<file path="config.mk">
export PLATFORM = asap7
export DESIGN_NAME = button_led_shifter
export DESIGN_NICKNAME = d
export VERILOG_FILES = /design/src/rtl/button_led_shifter_pkg.sv /design/src/rtl/button_led_shifter_debounce.sv /design/src/rtl/button_led_shifter.sv
export SDC_FILE = /design/constraint.sdc
export NUM_CORES = 1
export LEC_CHECK = 0
export BUFFER_PORTS_ARGS = -buffer_cell BUFx2_ASAP7_75t_R
export CAP_MARGIN = 15
export CORE_MARGIN = 2.5
export CORE_UTILIZATION = 45
export CORNER = TC
export CTS_CLUSTER_SIZE = 30
export DETAILED_ROUTE_END_ITERATION = 12
export PLACE_DENSITY = 0.74
export SLEW_MARGIN = 20
export SYNTH_ARGS = -nofsm -noshare
export SYNTH_HDL_FRONTEND = slang
export SYNTH_SLANG_ARGS = --single-unit
</file>
<file path="constraint.sdc">
# times in ps, capacitances in fF
create_clock -name clk -period 990 [get_ports clk]
set_input_delay 198 -clock clk [delete_from_list [all_inputs] [get_ports clk]]
set_output_delay 198 -clock clk [all_outputs]
set_load 0.5 [all_outputs]
</file>
<file path="src/rtl/button_led_shifter_pkg.sv">
// Shared constants for the button-driven LED pattern shifter.
// Mode encoding and the 10 ms debounce window at 100 MHz.
package button_led_shifter_pkg;

  localparam logic MODE_ROTATE = 1'b0;
  localparam logic MODE_SAT    = 1'b1;

  localparam int DB_CYCLES_10MS = 1000000;

endpackage

</file>
<file path="src/rtl/button_led_shifter_debounce.sv">
// Two-flop synchroniser, stable-level debouncer and
// one-cycle registered pulse on each accepted press.
module btn_debounce
  import button_led_shifter_pkg::*;
#(
  parameter int DB_CYCLES = DB_CYCLES_10MS
) (
  input  logic clk,
  input  logic rst_n,
  input  logic i_raw,
  output logic o_level,
  output logic o_pulse
);

  localparam int CW = $clog2(DB_CYCLES);
  localparam logic [CW-1:0] C_MAX = CW'(DB_CYCLES - 1);

  logic          r_s1;
  logic          r_s2;
  logic          r_st;
  logic          r_st_d;
  logic          r_pulse;
  logic [CW-1:0] r_c;

  always_ff @(posedge clk or negedge rst_n) begin
    if (!rst_n) begin
      r_s1    <= 1'b0;
      r_s2    <= 1'b0;
      r_st    <= 1'b0;
      r_st_d  <= 1'b0;
      r_pulse <= 1'b0;
      r_c     <= '0;
    end else begin
      r_s1    <= i_raw;
      r_s2    <= r_s1;
      r_st_d  <= r_st;
      r_pulse <= r_st & ~r_st_d;
      if (r_s2 == r_st) begin
        r_c <= '0;
      end else if (r_c == C_MAX) begin
        r_st <= r_s2;
        r_c  <= '0;
      end else begin
        r_c <= r_c + 1'b1;
      end
    end
  end

  assign o_level = r_st;
  assign o_pulse = r_pulse;

endmodule

</file>
<file path="src/rtl/button_led_shifter.sv">
// Moves an LED pattern left/right on debounced presses,
// rotating or saturating, and counts moves that changed it.
module button_led_shifter
  import button_led_shifter_pkg::*;
#(
  parameter int               WIDTH     = 8,
  parameter logic [WIDTH-1:0] INIT      = WIDTH'(1),
  parameter int               DB_CYCLES = DB_CYCLES_10MS,
  parameter int               CNT_W     = 8
) (
  input  logic             clk,
  input  logic             rst_n,
  input  logic             btn_left,
  input  logic             btn_right,
  input  logic             mode_sat,
  output logic [WIDTH-1:0] led,
  output logic [1:0]       btn_db,
  output logic [CNT_W-1:0] move_cnt,
  output logic             at_edge
);

  logic             w_db_l;
  logic             w_db_r;
  logic             w_pl;
  logic             w_pr;
  logic             w_sat;
  logic [WIDTH-1:0] w_next;

  logic             r_m1;
  logic             r_m2;
  logic [WIDTH-1:0] r_led;
  logic [CNT_W-1:0] r_cnt;

  btn_debounce #(.DB_CYCLES(DB_CYCLES)) u_db_left (
    .clk     (clk),
    .rst_n   (rst_n),
    .i_raw   (btn_left),
    .o_level (w_db_l),
    .o_pulse (w_pl)
  );

  btn_debounce #(.DB_CYCLES(DB_CYCLES)) u_db_right (
    .clk     (clk),
    .rst_n   (rst_n),
    .i_raw   (btn_right),
    .o_level (w_db_r),
    .o_pulse (w_pr)
  );

  assign w_sat = (r_m2 == MODE_SAT);

  // Simultaneous presses cancel out.
  always_comb begin
    w_next = r_led;
    unique case (1'b1)
      (w_pl & ~w_pr): begin
        if (w_sat)
          w_next = r_led[WIDTH-1] ? r_led : (r_led << 1);
        else
          w_next = {r_led[WIDTH-2:0], r_led[WIDTH-1]};
      end
      (w_pr & ~w_pl): begin
        if (w_sat)
          w_next = r_led[0] ? r_led : (r_led >> 1);
        else
          w_next = {r_led[0], r_led[WIDTH-1:1]};
      end
      default: ;
    endcase
  end

  always_ff @(posedge clk or negedge rst_n) begin
    if (!rst_n) begin
      r_m1  <= 1'b0;
      r_m2  <= 1'b0;
      r_led <= INIT;
      r_cnt <= '0;
    end else begin
      r_m1  <= mode_sat;
      r_m2  <= r_m1;
      r_led <= w_next;
      if (w_next != r_led)
        r_cnt <= r_cnt + 1'b1;
    end
  end

  assign led      = r_led;
  assign btn_db   = {w_db_r, w_db_l};
  assign move_cnt = r_cnt;
  assign at_edge  = r_led[WIDTH-1] | r_led[0];

endmodule

</file>
<file path="asap7_excerpts/config.mk">
# Some lines of asap7/config.mk
# The design's config.mk overrides what is set with ?=.
export DONT_USE_CELLS          = *x1p*_ASAP7* *xp*_ASAP7*
export DONT_USE_CELLS          += SDF* ICG*
export IO_PLACER_H             ?= M4
export IO_PLACER_V             ?= M5
export PLACE_DENSITY ?= 0.60
export MIN_ROUTING_LAYER       ?= M2
export MIN_CLK_ROUTING_LAYER   ?= M4
export MAX_ROUTING_LAYER       ?= M7
</file>
<file path="asap7_excerpts/tech.lef">
# Some lines of asap7/lef/asap7_tech_1x_201209.lef
LAYER M2
  TYPE ROUTING ;
  DIRECTION HORIZONTAL ;
  WIDTH 0.018 ;
  PITCH 0.045 0.036 ;
END M2
LAYER M3
  TYPE ROUTING ;
  DIRECTION VERTICAL ;
  PITCH 0.036 ;
  WIDTH 0.018 ;
END M3
LAYER M4
  TYPE ROUTING ;
  DIRECTION HORIZONTAL ;
  PITCH 0.048 ;
  WIDTH 0.024 ;
END M4
LAYER M5
  TYPE ROUTING ;
  DIRECTION VERTICAL ;
  PITCH 0.048 ;
  WIDTH 0.024 ;
END M5
LAYER M6
  TYPE ROUTING ;
  DIRECTION HORIZONTAL ;
  PITCH 0.064 ;
  WIDTH 0.032 ;
END M6
LAYER M7
  TYPE ROUTING ;
  DIRECTION VERTICAL ;
  PITCH 0.064 ;
  WIDTH 0.032 ;
  TYPE ROUTING ;
  DIRECTION VERTICAL ;
END M7
# Some lines of asap7/lef/asap7sc7p5t_28_R_1x_220121a.lef
SITE asap7sc7p5t
  CLASS CORE ;
  SIZE 0.054 BY 0.270 ;
END asap7sc7p5t
</file>
<file path="asap7_excerpts/setRC.tcl">
# Some lines of asap7/setRC.tcl
# Resistance in kohm and capacitance in fF, per um of wire. Final timing uses extracted values instead.
set_layer_rc -layer M2 -resistance 4.62311E-02 -capacitance 1.84542E-01
set_layer_rc -layer M3 -resistance 3.63251E-02 -capacitance 1.53955E-01
set_layer_rc -layer M4 -resistance 2.03083E-02 -capacitance 1.89434E-01
set_layer_rc -layer M5 -resistance 1.93005E-02 -capacitance 1.71593E-01
set_layer_rc -layer M6 -resistance 1.18619E-02 -capacitance 1.76146E-01
set_layer_rc -layer M7 -resistance 1.25311E-02 -capacitance 1.47030E-01
set_wire_rc -signal -resistance 3.23151E-02 -capacitance 1.73323E-01
set_wire_rc -clock -resistance 5.13971E-02 -capacitance 1.44549E-01
</file>
<file path="asap7_excerpts/cells.lib">
/* Parts of the Liberty data used for synthesis and timing (excerpt, values as in the source). It
   holds, for a selection of cell families, the type with the most total area after synthesis of run
   1. It also covers part of the worst setup path after layout of run 1. Some of that path's arcs
   have their delay table, with only the index points near the path's slews and loads. Of an arc's
   conditions, only those that set its delay on the path are kept. The other tables are samples, cut
   to their first index points. Units and nominal conditions, the same in each file, are given once.
   Other cells, attributes and tables are omitted. */
/* asap7/lib/NLDM/asap7sc7p5t_SEQ_RVT_TT_nldm_220123.lib */
library (asap7sc7p5t_SEQ_RVT_TT_nldm_220123) {
  delay_model : table_lookup;
  capacitive_load_unit (1,ff);
  leakage_power_unit : "1pW";
  time_unit : "1ps";
  voltage_unit : "1V";
  nom_temperature : 25;
  nom_voltage : 0.7;
  operating_conditions (PVT_0P7V_25C) {
    process : 1;
    temperature : 25;
    voltage : 0.7;
  }
  lu_table_template (delay_template_7x7) {
    variable_1 : input_net_transition;
    variable_2 : total_output_net_capacitance;
  }
  power_lut_template (passive_power_template_7x1) {
    variable_1 : input_transition_time;
  }
  cell (DFFASRHQNx1_ASAP7_75t_R) {
    area : 0.37908;
    leakage_power () {
      value : 288.555;
    }
    pin (QN) {
      direction : output;
      function : "IQN";
      timing () {
        related_pin : "CLK";
        timing_sense : non_unate;
        timing_type : rising_edge;
        cell_fall (delay_template_7x7) {
          index_1 ("20, 40, 80");
          index_2 ("1.44, 2.88, 5.76");
          values ( \
            "63.2169, 72.3062, 85.7377", \
            "68.8819, 77.9739, 91.4094", \
            "77.1001, 86.1947, 99.6339" \
          );
        }
      }
    }
    pin (CLK) {
      direction : input;
      capacitance : 0.462899;
      internal_power () {
        when : "(!D * !RESETN * !SETN * !QN)";
        rise_power (passive_power_template_7x1) {
          index_1 ("5, 10, 20");
          values ( \
            "0.267014, 0.264108, 0.259228" \
          );
        }
      }
    }
    pin (D) {
      direction : input;
      capacitance : 0.561679;
    }
    pin (RESETN) {
      direction : input;
      capacitance : 0.73979;
    }
    pin (SETN) {
      direction : input;
      capacitance : 1.07945;
    }
    ff (IQN,IQNN) {
      clear : "!SETN";
      clocked_on : "CLK";
      next_state : "!D";
      preset : "!RESETN";
    }
  }
}
/* asap7/lib/NLDM/asap7sc7p5t_SIMPLE_RVT_TT_nldm_211120.lib.gz */
library (asap7sc7p5t_SIMPLE_RVT_TT_nldm_211120) {
  lu_table_template (delay_template_7x7_x1) {
    variable_1 : input_net_transition;
    variable_2 : total_output_net_capacitance;
  }
  cell (AND2x2_ASAP7_75t_R) {
    area : 0.08748;
    pin (Y) {
      direction : output;
      function : "(A * B)";
      timing () {
        related_pin : "B";
        timing_sense : positive_unate;
        timing_type : combinational;
        cell_rise (delay_template_7x7_x1) {
          index_1 ("5, 10");
          index_2 ("1.44, 2.88");
          values ( \
            "19.3874, 22.9997", \
            "21.042, 24.6474" \
          );
        }
      }
    }
    pin (A) {
      direction : input;
      capacitance : 0.483326;
    }
    pin (B) {
      direction : input;
      capacitance : 0.526322;
    }
  }
  cell (AND3x1_ASAP7_75t_R) {
    area : 0.08748;
    leakage_power () {
      value : 100.76;
    }
    pin (Y) {
      direction : output;
      function : "(A * B * C)";
    }
    pin (A) {
      direction : input;
      capacitance : 0.589755;
    }
    pin (B) {
      direction : input;
      capacitance : 0.553015;
    }
    pin (C) {
      direction : input;
      capacitance : 0.55229;
    }
  }
  cell (NAND2x1_ASAP7_75t_R) {
    area : 0.08748;
    leakage_power () {
      value : 91.2355;
    }
    pin (Y) {
      direction : output;
      function : "(!A) + (!B)";
    }
    pin (A) {
      direction : input;
      capacitance : 0.990183;
    }
    pin (B) {
      direction : input;
      capacitance : 0.990331;
    }
  }
  cell (OR3x1_ASAP7_75t_R) {
    area : 0.08748;
    leakage_power () {
      value : 98.7865;
    }
    pin (Y) {
      direction : output;
      function : "(A) + (B) + (C)";
    }
    pin (A) {
      direction : input;
      capacitance : 0.591509;
    }
    pin (B) {
      direction : input;
      capacitance : 0.553062;
    }
    pin (C) {
      direction : input;
      capacitance : 0.553348;
    }
  }
  cell (OR5x1_ASAP7_75t_R) {
    area : 0.11664;
    pin (Y) {
      direction : output;
      function : "(A) + (B) + (C) + (D) + (E)";
      timing () {
        related_pin : "E";
        timing_sense : positive_unate;
        timing_type : combinational;
        cell_fall (delay_template_7x7_x1) {
          index_1 ("20, 40, 80, 160");
          index_2 ("2.88, 5.76");
          values ( \
            "60.2208, 72.0801", \
            "63.4548, 75.3126", \
            "68.4875, 80.4544", \
            "75.1443, 87.3886" \
          );
        }
      }
    }
    pin (A) {
      direction : input;
      capacitance : 0.516661;
    }
    pin (B) {
      direction : input;
      capacitance : 0.469667;
    }
    pin (C) {
      direction : input;
      capacitance : 0.468006;
    }
    pin (D) {
      direction : input;
      capacitance : 0.468636;
    }
    pin (E) {
      direction : input;
      capacitance : 0.505944;
    }
  }
  cell (XOR2x2_ASAP7_75t_R) {
    area : 0.16038;
    leakage_power () {
      value : 239.295;
    }
    pin (Y) {
      direction : output;
      function : "(A * !B) + (!A * B)";
      timing () {
        related_pin : "B";
        timing_sense : negative_unate;
        timing_type : combinational;
        when : "A";
        cell_rise (delay_template_7x7_x1) {
          index_1 ("10, 20, 40");
          index_2 ("1.44, 2.88");
          values ( \
            "34.2749, 38.0655", \
            "37.7394, 41.5295", \
            "43.6157, 47.4716" \
          );
        }
      }
    }
    pin (A) {
      direction : input;
      capacitance : 0.920837;
    }
    pin (B) {
      direction : input;
      capacitance : 0.972031;
    }
  }
}
</file>
=== Cells and area after synthesis of run 1, for the excerpt's cell types ===
{| class="wikitable"
|+ Instances and area
! library cell !! number !! total area (µm²)
|-
| DFFASRHQNx1 || 68 || 25.777
|-
| AND3x1 || 39 || 3.412
|-
| NAND2x1 || 30 || 2.624
|-
| OR3x1 || 24 || 2.100
|-
| XOR2x2 || 11 || 1.764
|-
| AND2x2 || 16 || 1.400
|-
| OR5x1 || 7 || 0.816
|-
| other types (20) || 133 || 12.087
|-
| total || 328 || 49.980
|}

=== Worst setup path after layout of run 1, arc by arc ===
Extracted parasitics: loads include the wires, and delays are computed at the effective capacitance, not at the whole load.

* Kind: reg2reg
* Clock arrival at the launching flip-flop: 62.2 ps

{| class="wikitable"
|+ Arcs
! library cell !! arc !! transitions !! input wire delay (ps) !! input slew (ps) !! load capacitance (fF) !! arc delay (ps) !! arrival at the output (ps)
|-
| DFFASRHQNx1 || CLK -> QN || rise -> fall || 0.0 || 34.1 || 3.93 || 81.1 || 143.4
|-
| OR5x1 || E -> Y || fall -> fall || 0.2 || 46.4 || 3.72 || 67.5 || 211.0
|-
| OR4x1 || C -> Y || fall -> fall || 0.4 || 38.6 || 3.88 || 56.9 || 268.3
|-
| OR4x1 || D -> Y || fall -> fall || 0.5 || 37.0 || 3.97 || 57.1 || 325.9
|-
| OR4x1 || D -> Y || fall -> fall || 0.2 || 37.6 || 4.02 || 57.3 || 383.5
|-
| OR4x1 || D -> Y || fall -> fall || 0.4 || 38.2 || 1.68 || 47.8 || 431.7
|-
| XOR2x2 || B -> Y || fall -> rise || 0.1 || 21.6 || 0.63 || 36.1 || 467.9
|-
| AND2x2 || B -> Y || rise -> rise || 0.0 || 9.2 || 0.63 || 18.8 || 486.7
|}

* Arrival: 486.7 ps
* Required time: 1,038.2 ps
* Setup slack: 551.6 ps

==> flow_results.org, run 1 <==
** Routing
- Number of design-rule violations left by the first detailed-router iteration :: 81
- Wire segments on M3 add up to roughly 400 um in the final route.
- After detailed routing, the total wire length is 823 um.
- First-pass iteration count of the detailed router :: 4
- The final route contains 3265 vias.
- Amount of wire on M4 after detailed routing :: about 77 um
- Vias per cell :: 6.543
- Routed length on M2 :: 334 um
- Remaining antenna violation count :: 0
- Dividing the detail-routed wire length by the instance count gives between 1.5 and 2 um.
- Remaining routing DRC violations :: 0

** Clock tree
- Counting every sink on the clock net gives 68.
- Clock buffers created by TritonCTS :: 9
- Post-CTS timing repair inserted 0 buffers for setup.
- The root buffer cell chosen for the clock tree is BUFx2_ASAP7_75t_R.
- H-Tree Depth :: 3
- Hold repair after CTS inserted 0 buffers.
- Cts repair resizes :: 0
- Clk pin slew, worst setup/hold paths :: 34 ps
- Buffer depth of the longest clock path :: 2
- CTS tree :: done
- The later pin in the worst-skew pair is clocked with a latency of around 64 ps.

** Layout
- Summing all flip-flop and latch instances after layout gives 25.78 sq um.
- Of the cells placed in the final design, the portion with a size suffix greater than 1 is 0.2270.
- For this run, the share of the core covered by cells in the final layout is 0.5338.
- Number of nets at the end of the flow :: 424
- Number of antenna cells inserted :: 0
- The filler cells instantiated in the layout total 562.
- Multi-input logic area :: 21.70 sq um
- Synth-to-layout area growth :: 14.79%

** Yosys
- Count of synthesis-stage warnings from yosys :: 1
- Total standard cell area after synthesis :: 49.98 sq um
- Counting distinct cell types in the post-synthesis netlist gives 27.
- The cell count after synthesis came out at 328.
- Counting flops and latches in the post-synthesis netlist gives 68.
- Mapped Avg Cell Area :: 0.1524 sq um
- For this run, the register share of the synthesized area comes to 0.5158.
- The most used flip-flop cell after synthesis is DFFASRHQNx1_ASAP7_75t_R.
- Share of synthesized registers carrying an async set or reset :: 1.000

** STA
- Worst-margin pin slew :: 220.9 ps
- Clock skew on the completed layout was measured at 6.112 ps.
- Highest clock rate :: 2281 MHz
- Post-route minimum period :: approximately 440 ps
- Number of failing setup endpoints in the final timing report :: 0
- The hold violation total from the final report is 0.
- Relative slew slack :: 0.3097
- In the finished design, the share of the clock period the worst path needs comes to 0.4429.
- Setup repair after global routing left no endpoint under its margin.
- The final count of pins violating max slew was 0.
- Setup tns final :: 0 ps

** Die
- Ports :: 24
- Die X :: 15.54 um
- Floorplan Core Area :: 107.5 sq um
- From bottom edge to top edge, the die measures about 16 um.
- The die covers roughly 240 sq um.
- For this configuration, the core starts out at a cell density of 0.4650.
- Row generation in the floorplan step produced 38 rows.

** Run status
- Run status :: finished, final reports clean

** Worst setup path
- Sort of element at the start of the critical path :: register
- In this run the worst path has a maximum fanout of 5.
- Internal reg-to-reg setup slack :: 552 ps
- Worst reg-to-reg path cell count :: 7
- The endpoint identified for the worst register-to-register timing path is u_db_right.r_c[19].
- Worst setup EP type :: register
- Req. time, crit path :: 1038 ps
- Signal arrival time at the worst endpoint :: between 400 and 500 ps
- Start-to-end type of the worst setup path :: reg -> reg
- Worst reg2reg startpoint :: u_db_right.r_c[0]

** Pwr
- Worst supply voltage drop on vdd :: about 0.66 mV
- Static power due to leakage :: 40.02 nW
- Summing internal, switching and leakage power gives around 0.00010 W.
- Power Dens Cells :: between 1500 and 2000 nW/um^2

** Place
- Detailed placement ended at an HPWL of about 590 um.
- The congestion estimate from routability-driven global placement came to 0.5063.
- In this run the tool buffered the top-level ports with 23 buffer cells.

** Global route
- Pin count of the biggest net entering global routing :: 69
- Global routing finished with a remaining overflow of 0.
- Vias in the first global route :: 2923
- Gr usage total :: 0.04074
- First-pass GRT wire length :: 1347 um

** Hold path
- In this run the worst hold path is classified as reg -> reg.
- The startpoint identified for the worst hold timing path is u_db_left.r_s1.
- Worst Hold Path EP :: u_db_left.r_s2
- Counting instances, the worst hold path has a depth of 1.

** Job
- Across the run, the number of max-cap violations was 0.
## state kept, by name, indices dropped and copies added (netlist names)
| name | count |
|---|---|
| u_db_right.o_pulse | 1 |
| u_db_left.r_s1 | 1 |
| r_m2 | 1 |
| u_db_right.r_st_d | 1 |
| u_db_right.o_level | 1 |
| move_cnt | 8 |
| u_db_right.r_s2 | 1 |
| u_db_left.o_level | 1 |
| r_m1 | 1 |
| led | 8 |
| u_db_left.r_st_d | 1 |
| u_db_right.r_s1 | 1 |
| u_db_left.r_s2 | 1 |
| u_db_left.o_pulse | 1 |
| u_db_left.r_c | 20 |
| u_db_right.r_c | 20 |
## cell usage after synthesis, types with 11 or more instances
cell / count / share of area
OR2x2_ASAP7_75t_R: 11 / 0.019
DFFASRHQNx1_ASAP7_75t_R: 68 / 0.52
NAND2x1_ASAP7_75t_R: 30 / 0.053
AND3x1_ASAP7_75t_R: 39 / 0.068
AND4x1_ASAP7_75t_R: 12 / 0.025
INVx1_ASAP7_75t_R: 38 / 0.033
XOR2x2_ASAP7_75t_R: 11 / 0.035
BUFx2_ASAP7_75t_R: 11 / 0.016
AND2x2_ASAP7_75t_R: 16 / 0.028
OAI21x1_ASAP7_75t_R: 13 / 0.030
OR3x1_ASAP7_75t_R: 24 / 0.042
## cell families after synthesis
group           Yosys count  share of synthesized area
compound gates           40                     0.1009
xor+xnor                 18                    0.05805
buf+inv                  49                    0.04930
flops                    68                     0.5158
other cells               1                  0.0008751
simple gates            152                     0.2751
## critical path, stage by stage (launching register included)
cell                     delay [ps]
DFFASRHQNx1_ASAP7_75t_R          81
OR5x1_ASAP7_75t_R                68
OR4x1_ASAP7_75t_R                57
OR4x1_ASAP7_75t_R                57
OR4x1_ASAP7_75t_R                57
OR4x1_ASAP7_75t_R                48
XOR2x2_ASAP7_75t_R               36
AND2x2_ASAP7_75t_R               19
## area by class of cell
cell class                 instances  share of cell area
tie                               68             0.05184
inverter                          38             0.02897
tap                               76             0.03863
timing repair buffer              24             0.03075
multi-input combinational        210              0.3781
sequential                        68              0.4493
clock buffer                      10             0.01449
clock inverter                     5            0.007878
## layout by cell type, fill, tap and decap left out
master                   count
AO22x1_ASAP7_75t_R           1
INVx1_ASAP7_75t_R           38
OA21x2_ASAP7_75t_R           8
AO222x2_ASAP7_75t_R          1
AO21x1_ASAP7_75t_R           1
NAND2x1_ASAP7_75t_R         30
AOI21x1_ASAP7_75t_R          3
OR5x1_ASAP7_75t_R            7
AO32x1_ASAP7_75t_R           1
OR3x1_ASAP7_75t_R           24
XNOR2x2_ASAP7_75t_R          6
BUFx2_ASAP7_75t_R           32
OR4x1_ASAP7_75t_R            5
INVx5_ASAP7_75t_R            2
OR2x2_ASAP7_75t_R           11
AO221x1_ASAP7_75t_R          8
AND3x1_ASAP7_75t_R          39
NOR2x1_ASAP7_75t_R           8
AND2x2_ASAP7_75t_R          16
XNOR2x1_ASAP7_75t_R          1
AND4x1_ASAP7_75t_R          12
INVx3_ASAP7_75t_R            1
XOR2x2_ASAP7_75t_R          11
BUFx3_ASAP7_75t_R            1
OA31x2_ASAP7_75t_R           1
OA222x2_ASAP7_75t_R          2
OAI21x1_ASAP7_75t_R         13
BUFx8_ASAP7_75t_R            1
TIEHIx1_ASAP7_75t_R         68
DFFASRHQNx1_ASAP7_75t_R     68
OA211x2_ASAP7_75t_R          1
INVx4_ASAP7_75t_R            2
## per-layer routing
layer / track usage / vias up / part of all wire
M7: 0 / - / 0
M6: 0 / 0 / 0
M5: 0.01110 / 0 / 0.017
M4: 0.01220 / 15 / 0.094
M3: 0.07716 / 193 / 0.48
M2: 0.09817 / 1820 / 0.41
M1: - / 1237 / -
## power breakdown
part	total, W	internal, W	switching (W)
clock	0.0000453	0.0000151	0.0000302
combinational	0.00000650	0.00000175	0.00000472
sequential	0.0000481	0.0000469	0.00000117
total	0.0000999	0.0000638	0.0000361
## metrics by stage
step | std cells | hold slack (ps) | worst slack, ps | area, sq um
floorplan | 395 | 46.63 | 575.1 | 52.91
global placement | 484 | 46.63 | 565.8 | 56.09
detailed placement | 484 | 47.34 | 560.7 | 56.09
CTS | 499 | 41.73 | 554.0 | 57.37
global route | 499 | 42.84 | 544.0 | 57.37
finish | 499 | 41.06 | 551.6 | 57.37
## worst max path at each step
| stage | startpoint | endpoint | slack, ps | depth (start not counted) |
|---|---|---|---|---|
| final | u_db_right.r_c[0] | u_db_right.r_c[19] | 552 | 7 |
| after detailed placement | u_db_right.r_c[0] | u_db_right.r_c[19] | 561 | 7 |
| after CTS | u_db_right.r_c[0] | u_db_right.r_c[19] | 554 | 7 |
| after floorplan | u_db_right.r_c[0] | u_db_right.r_c[19] | 575 | 7 |
| after global placement | u_db_right.r_c[0] | u_db_right.r_c[19] | 566 | 7 |
| after global routing | u_db_right.r_c[0] | u_db_right.r_c[19] | 544 | 7 |
Note: power is estimated with default switching activity, not from simulation.
==> run 2, diff against run 1 <==
ABC_AREA = 1   (was default)
PLACE_DENSITY = 0.76   (was 0.74)
clock period = 400 ps   (was 990 ps; I/O delays follow)
==> run 2 against run 1 <==
Fmax up 33%. Critical endpoint is now move_cnt[0]. Register-to-register slack got worse by 480 ps. Clock-buffer cell count is 1 higher. Via count increased by 20%. Final cell count is 27% higher. First-iteration DRC count grew 19%. Sequential cell count did not move. Sequential power increased by 150%.
==> flow_results.org, run 2 <==
** Yosys
- Top cell type by total area after synthesis :: DFFASRHQNx1_ASAP7_75t_R
- Mapped Avg Cell Area :: 0.1374 sq um
- For this run, the number of Yosys warnings is 1.
- In the synthesized netlist the dominant register cell turns out to be DFFASRHQNx1_ASAP7_75t_R.
- Commonest cells in the synthesized netlist :: 68 x DFFASRHQNx1_ASAP7_75t_R, 65 x NAND2x1_ASAP7_75t_R, 60 x INVx1_ASAP7_75t_R
- Synthesis instantiated 29 different standard cells from the library.
- Most used standard cell by instance count after synthesis :: DFFASRHQNx1_ASAP7_75t_R
- Share of synthesized area occupied by flip-flops and latches :: 0.4141
- Share of synthesized registers carrying an async set or reset :: 1.000
- Synthesis inferred 68 register bits.
- Synthesis handed over a netlist of 453 instances.
- Total standard cell area after synthesis :: 62.24 sq um
- By area the synthesized netlist is led by DFFASRHQNx1_ASAP7_75t_R 41%, NAND2x1_ASAP7_75t_R 9.1%, NOR2x1_ASAP7_75t_R 5.9%.
- The share of synthesized area in the top cell type comes to 0.4141.

** Pwr
- Clock share of power :: 0.500
- Of the total power, registers draw 0.436.
- For this design the total switching power over the nets is 0.00009212 W.
- Switching part of the total power :: 0.3393
- Of the total power, combinational logic draws 0.065.
- In this run the static leakage power is 52.06 nW.
- For this design the ratio of total power to cell area is 3915 nW/um^2.
- Across the VDD grid, the largest voltage drop is between 1 and 1.5 mV.
- The internal power of the cells totals 0.0001794 W.

** Worst setup path
- Req. time, crit path :: 446 ps
- Tracing the worst setup path back leads to its startpoint at r_m2.
- Sort of element at the start of the critical path :: register
- The worst setup path is captured at a register.
- Worst reg-to-reg path cell count :: 11
- Critical path endpoint :: move_cnt[0]
- Start-to-end type of the worst setup path :: reg -> reg
- Critical path peak fanout :: 8
- Worst reg2reg startpoint :: r_m2
- In this run the critical register-to-register path is captured at move_cnt[0].
- Internal reg-to-reg setup slack :: 70 ps
- Data arrives at the worst endpoint at 376 ps.

** STA
- Timing would allow up to 3028 MHz.
- Relative slew slack :: 0.4528
- The final count of pins violating max slew was 0.
- Number of failing setup endpoints in the final timing report :: 0
- Between clock sinks in the finished design, the worst skew comes to 4.136 ps.
- Number of endpoints with negative hold slack in the final report :: 0
- Setup repair after global routing missed its margin :: no
- Setup tns final :: 0 ps
- The tightest hold path in the finished design has a slack of 14.41 ps.
- Period Utilization, post-route :: 0.8256
- Worst-margin pin slew :: 175.1 ps
- After layout, the minimum clock period comes to 330.2 ps.

** Clock tree
- Clock latency reported for the late side of the worst-skew pair :: 64 ps
- CTS tree :: done
- The number of clock buffers added by TritonCTS is 9.
- Hold-fix buffer count after cts :: 0
- Buffers inserted during post-CTS setup optimization :: 0
- Clock tree synthesis found a total of 68 sinks.
- After clock tree synthesis, the repair step resized 0 gates.
- The root buffer cell chosen for the clock tree is BUFx4_ASAP7_75t_R.
- Clock-pin slew was measured on the worst setup and hold paths at 23 ps.
- Buffer depth of the longest clock path :: 2
- CTS built an H-tree with a depth of 3.

** Routing
- After detailed routing, the number of remaining DRC violations is 0.
- Vias per cell :: 6.146
- Vias after detailed routing :: 3903
- The first detailed-routing pass ran for 3 iterations.
- Total length of routed wires :: ~980 um
- DR WL/cell :: 1.550 um
- The detailed router finished its first iteration with 96 violations.
- Remaining antenna violation count :: 0

** Die
- Row cnt :: 42
- Die X :: 16.76 um
- Ports :: 24
- Floorplan Core Area :: 132.9 sq um
- The die covers 280.9 sq um.
- Starting density of the core :: 0.4684
- The die is 16.76 um tall.

** Global route
- Vias in the first global route :: around 3700
- Pin count of the biggest net entering global routing :: 39
- The first global-routing pass estimated 1694 um of wire.
- Gr usage total :: 0.04488
- GRT overflow :: 0

** Job
- Max-cap violations :: 0

** Layout
- Synth-to-layout area growth :: 11.43%
- In the layout the commonest cells are 68 x DFFASRHQNx1_ASAP7_75t_R, 68 x TIEHIx1_ASAP7_75t_R, 65 x NAND2x1_ASAP7_75t_R, 60 x INVx1_ASAP7_75t_R, 42 x NOR2x1_ASAP7_75t_R.
- At the end of the flow, the number of nets in the layout was 551.
- Registers with the highest flip-flop counts :: u_db_left.r_c (20), u_db_right.r_c (20)
- The repair_antennas step left the layout with diodes totalling 0.
- In the final layout, the share of cells above drive strength 1 is 0.2250.

** Place
- After legalization and detailed placement, the total HPWL measured 754.2 um.
- Final RePlAce weighted congestion :: between 0.5 and 0.6
- During placement, the flow inserted port buffers numbering 23.

** Run status
- Run status :: finished, final reports clean

** Hold path
- Number of cells traversed by the worst hold path :: 1
- The path class of the tightest hold or removal check is in -> reg.
-- run 2: worst min-delay path by stage --
stage | startpoint | to | slack [ps]
5_1_grt | mode_sat | r_m1 | 10
4_1_cts | btn_right | u_db_right.r_s1 | 13
3_5_place_dp | r_m1 | r_m2 | 48
3_3_place_gp | u_db_left.r_s1 | u_db_left.r_s2 | 48
2_1_floorplan | r_m1 | r_m2 | 47
6_report | btn_right | u_db_right.r_s1 | 14
-- run 2: power by group through the flow --
| stage | logic (W) | registers (W) | clock network, W |
|---|---|---|---|
| after floorplan | 0.0000125 | 0.000122 | 0 |
| after global placement | 0.0000174 | 0.000122 | 0 |
| after detailed placement | 0.0000175 | 0.000122 | 0 |
| after CTS | 0.0000175 | 0.000118 | 0.000138 |
| after global routing | 0.0000192 | 0.000118 | 0.000146 |
| final | 0.0000176 | 0.000118 | 0.000136 |
-- run 2: kinds of logic after synthesis --
group | synth area share
buf+inv | 0.08972
compound gates | 0.1286
simple gates | 0.3385
flops | 0.4141
other cells | 0.0007027
xor+xnor | 0.02834
-- run 2: critical path, cell delays in order (launching register included) --
cell and delay [ps]:
DFFASRHQNx1_ASAP7_75t_R 72, BUFx3_ASAP7_75t_R 36, NOR2x2_ASAP7_75t_R 30, NAND2x1_ASAP7_75t_R 23, NAND3x1_ASAP7_75t_R 15, AOI21x1_ASAP7_75t_R 20
INVx1_ASAP7_75t_R 14, NAND2x1_ASAP7_75t_R 16, NOR2x1_ASAP7_75t_R 19, NAND2x2_ASAP7_75t_R 29, OAI21x1_ASAP7_75t_R 16, NAND2x1_ASAP7_75t_R 16
-- run 2: layer usage --
| metal | vias to the layer above | global-route usage | wire length (um) |
|---|---|---|---|
| M1 | 1542 | - | - |
| M2 | 2186 | 0.1072 | 417 |
| M3 | 151 | 0.08406 | 476 |
| M4 | 22 | 0.01472 | 72 |
| M5 | 2 | 0.01286 | 18 |
| M6 | 0 | 0 | 0 |
| M7 | - | 0 | 0 |
-- run 2: layout make-up --
| type | count | area, sq um |
|---|---|---|
| fill | 701 | 63.53 |
| multi-input combinational | 296 | 30.84 |
| tie | 68 | 2.974 |
| inverter | 76 | 3.616 |
| clock inverter | 5 | 0.4228 |
| timing repair buffer | 27 | 2.085 |
| clock buffer | 11 | 1.196 |
| tap | 84 | 2.449 |
| sequential | 68 | 25.78 |
-- run 2: through the flow --
| stage | instances | util | instance area (sq um) | total power, W | setup WS [ps] |
|---|---|---|---|---|---|
| CTS | 635 | 0.5219 | 69.36 | 0.0002742 | 70.40 |
| finish | 635 | 0.5219 | 69.36 | 0.0002715 | 69.75 |
| detailed placement | 619 | 0.5098 | 67.74 | 0.0001395 | 71.38 |
| global route | 635 | 0.5219 | 69.36 | 0.0002836 | 56.26 |
| floorplan | 520 | - | 65.17 | 0.0001343 | 98.29 |
| global placement | 619 | 0.5098 | 67.74 | 0.0001394 | 75.84 |
==> run 3, diff against run 2 <==
clock period = 295 ps   (was 400 ps; I/O delays follow)
==> run 3 against run 2 <==
The run now ends with negative setup slack unresolved. Register-to-register slack worse by 76 ps. Final cell count up 8.3%. Combinational power rose by 64%. Via count rose by 5.0%. First-iteration DRC count is 15% lower. Non-clock buffer count up 53. Clock skew is 0.44 ps lower. Sequential power up 36%. Worst hold slack worse by 9.5 ps. Power grew 52%. Global-route usage rose by 0.081 points. Critical path type unchanged. Largest cell class unchanged. Largest power group unchanged.
==> flow_results.org, run 3 (synthesis results as in run 2) <==
** Run status
- The run finished, with violations left.
- Failing checks :: negative setup slack

** Place
- Routability-driven placement finished with a final weighted congestion of between 0.5 and 0.6.
- Post-Place Setup Slack :: -17.20 ps
- Summed over all nets, the half-perimeter wirelength after detailed placement is 788 um.
- In this run, placement finished with an instance count of between 600 and 700.
- # port buffers :: 23

** Routing
- The detailed router put a total of 415 um of wire on M2.
- Remaining antenna violation count :: 0
- The final layout contains routed wiring with a total length of 1016 um.
- DR WL/cell :: 1.477 um
- The first TritonRoute pass finished after 3 iterations.
- The routed design uses approximately 500 um of M3 wire.
- For this block, the via count after detailed routing is just over 4000.
- Vias per cell :: 5.958
- For this block, the initial DRC count from the detailed router was 82.
- Top layer used by detailed routing :: M5
- Amount of wire on M4 after detailed routing :: 82 um
- Remaining routing DRC violations :: 0

** Global route
- The number of global-route vias before repair came to 3817.
- After global routing the overflow that remains totals 0.
- Pin count of the biggest net entering global routing :: 36
- Gr usage total :: 0.04569
- The first global-routing pass estimated between 1500 and 2000 um of wire.

** Hold path
- Worst hold path class :: in -> async

** STA
- Number of max-slew violations in the final report :: 0
- Post-route minimum period :: approximately 300 ps
- Final hold slack :: around 4.9 ps
- The worst pin sits at a relative slew slack of 0.6648.
- Number of endpoints with negative hold slack in the final report :: 0
- For the pin with the worst max-slew slack, the measured transition is around 110 ps.
- Worst path setup slack after routing :: -5.824 ps
- Summed over all failing endpoints, the final setup total negative slack is -33.76 ps.
- Between clock sinks in the finished design, the worst skew comes to 3.693 ps.
- Setup violations remaining at the end of the flow were counted as 8.
- Period Utilization, post-route :: 1.020
- For this run, the top clock speed supported by timing is 3324 MHz.
- Setup repair after global routing could not meet its margin everywhere.

** Worst setup path
- Data arrives at the worst endpoint at 346 ps.
- Worst reg2reg path endpoint :: move_cnt[0]
- STA classifies the critical path endpoint as a register.
- The worst setup path is of the reg -> reg kind.
- Worst reg2reg startpoint :: u_db_left.o_pulse
- Tracing the worst setup path back leads to its startpoint at u_db_left.o_pulse.
- Critical path peak fanout :: 8
- Critical path endpoint :: move_cnt[0]
- For flop-to-flop paths, the worst setup slack is -6 ps.
- Req. time, crit path :: 340 ps
- Sort of element at the start of the critical path :: register
- The number of cells on the worst reg-to-reg path is 10.

** Layout
- The count of cells in the finished layout, fillers not included, comes to 688.
- At the end of the flow, the number of nets in the layout was 604.
- In the layout the commonest cells are 68 x DFFASRHQNx1_ASAP7_75t_R, 68 x TIEHIx1_ASAP7_75t_R, 64 x NAND2x1_ASAP7_75t_R, 59 x INVx1_ASAP7_75t_R, 46 x BUFx3_ASAP7_75t_R.
- Synth-to-layout area growth :: 20.75%
- Registers with the highest flip-flop counts :: u_db_left.r_c (20), u_db_right.r_c (20)
- Number of antenna cells inserted :: 0
- Of the cells placed in the final design, the portion with a size suffix greater than 1 is 0.2997.

** Die
- Floorplan Core Area :: 132.9 sq um
- For this configuration, the core starts out at a cell density of 0.4684.
- After floorplanning, the core was divided into 42 placement rows.
- In this run the count of I/O pins placed on the die edge is 24.
- The die is 16.76 um tall.
- In this run the horizontal extent of the chip is 16.76 um.
- The die covers 280.9 sq um.

** Pwr
- Overall power consumption :: 0.0004139 W
- Static power due to leakage :: 64.53 nW
- Worst supply voltage drop on vdd :: 2.871 mV
- Power Dens Cells :: 5506 nW/um^2

** Clock tree
- CTS sink count :: 68
- After clock tree synthesis, the clock-pin slew on the worst setup and hold paths is 22 ps.
- CTS tree :: done
- Clock latency reported for the late side of the worst-skew pair :: 63 ps
- Buffer depth of the longest clock path :: 2
- The clock tree synthesis step divided the H-tree into 3 levels.
- Clock buffers created by TritonCTS :: 9
- The tree is rooted in a BUFx4_ASAP7_75t_R.

** Job
- The tool flagged a number of max-cap violations equal to 0.
-- run 3: worst min-delay path by stage --
| stage | to | slack, ps | cells past startpoint |
|---|---|---|---|
| floorplan | led[0] | 32 | 0 |
| global placement | u_db_right.r_s2 | 47 | 1 |
| detailed placement | u_db_right.r_s2 | 48 | 1 |
| CTS | u_db_left.r_c[16] | 7 | 1 |
| global route | u_db_left.r_c[17] | 5 | 1 |
| finish | u_db_left.r_c[17] | 5 | 1 |
-- run 3: critical path, stage by stage (launching register included) --
cell	delay, ps
DFFASRHQNx1_ASAP7_75t_R	69
BUFx3_ASAP7_75t_R	27
XNOR2x2_ASAP7_75t_R	45
AND2x4_ASAP7_75t_R	26
INVx4_ASAP7_75t_R	9
NAND3x1_ASAP7_75t_R	11
NAND2x1_ASAP7_75t_R	13
NOR2x1_ASAP7_75t_R	16
NAND2x2_ASAP7_75t_R	32
OAI21x1_ASAP7_75t_R	17
NAND2x1_ASAP7_75t_R	12
-- run 3: per-layer routing --
metal	up-vias	global-route usage
M7	-	0
M6	0	0
M5	0	0.01400
M4	18	0.01291
M3	167	0.08872
M2	2266	0.1066
M1	1648	-
-- run 3: metrics by stage --
step,cell area (sq um),utilization
3_3_place_gp,71.66,0.5393
2_1_floorplan,65.25,-
3_5_place_dp,71.66,0.5393
5_1_grt,75.16,0.5656
6_report,75.16,0.5656
4_1_cts,74.50,0.5607
-- run 3: final cells by class --
class	instances	area, sq um
clock buffer	15	1.983
clock inverter	1	0.08748
multi-input combinational	296	31.13
fill	679	57.72
tie	68	2.974
sequential	68	25.78
timing repair buffer	80	7.086
tap	84	2.449
inverter	76	3.674
-- run 3: timing repair --
action                                  4_1_cts  5_1_grt
setup buffers                                 3        5
hold buffers                                  3        0
hold endpoints to repair                      3        0
pin swaps                                    28       14
gates resized for setup                       6        6
endpoints found under the setup margin       10       17
-- run 3: report_power, final --
group / leakage, nW / internal, W / switching (W)
combinational: 52.0 / 0.00000852 / 0.0000202
clock: 2.71 / 0.000127 / 0.0000979
sequential: 9.86 / 0.000158 / 0.00000200
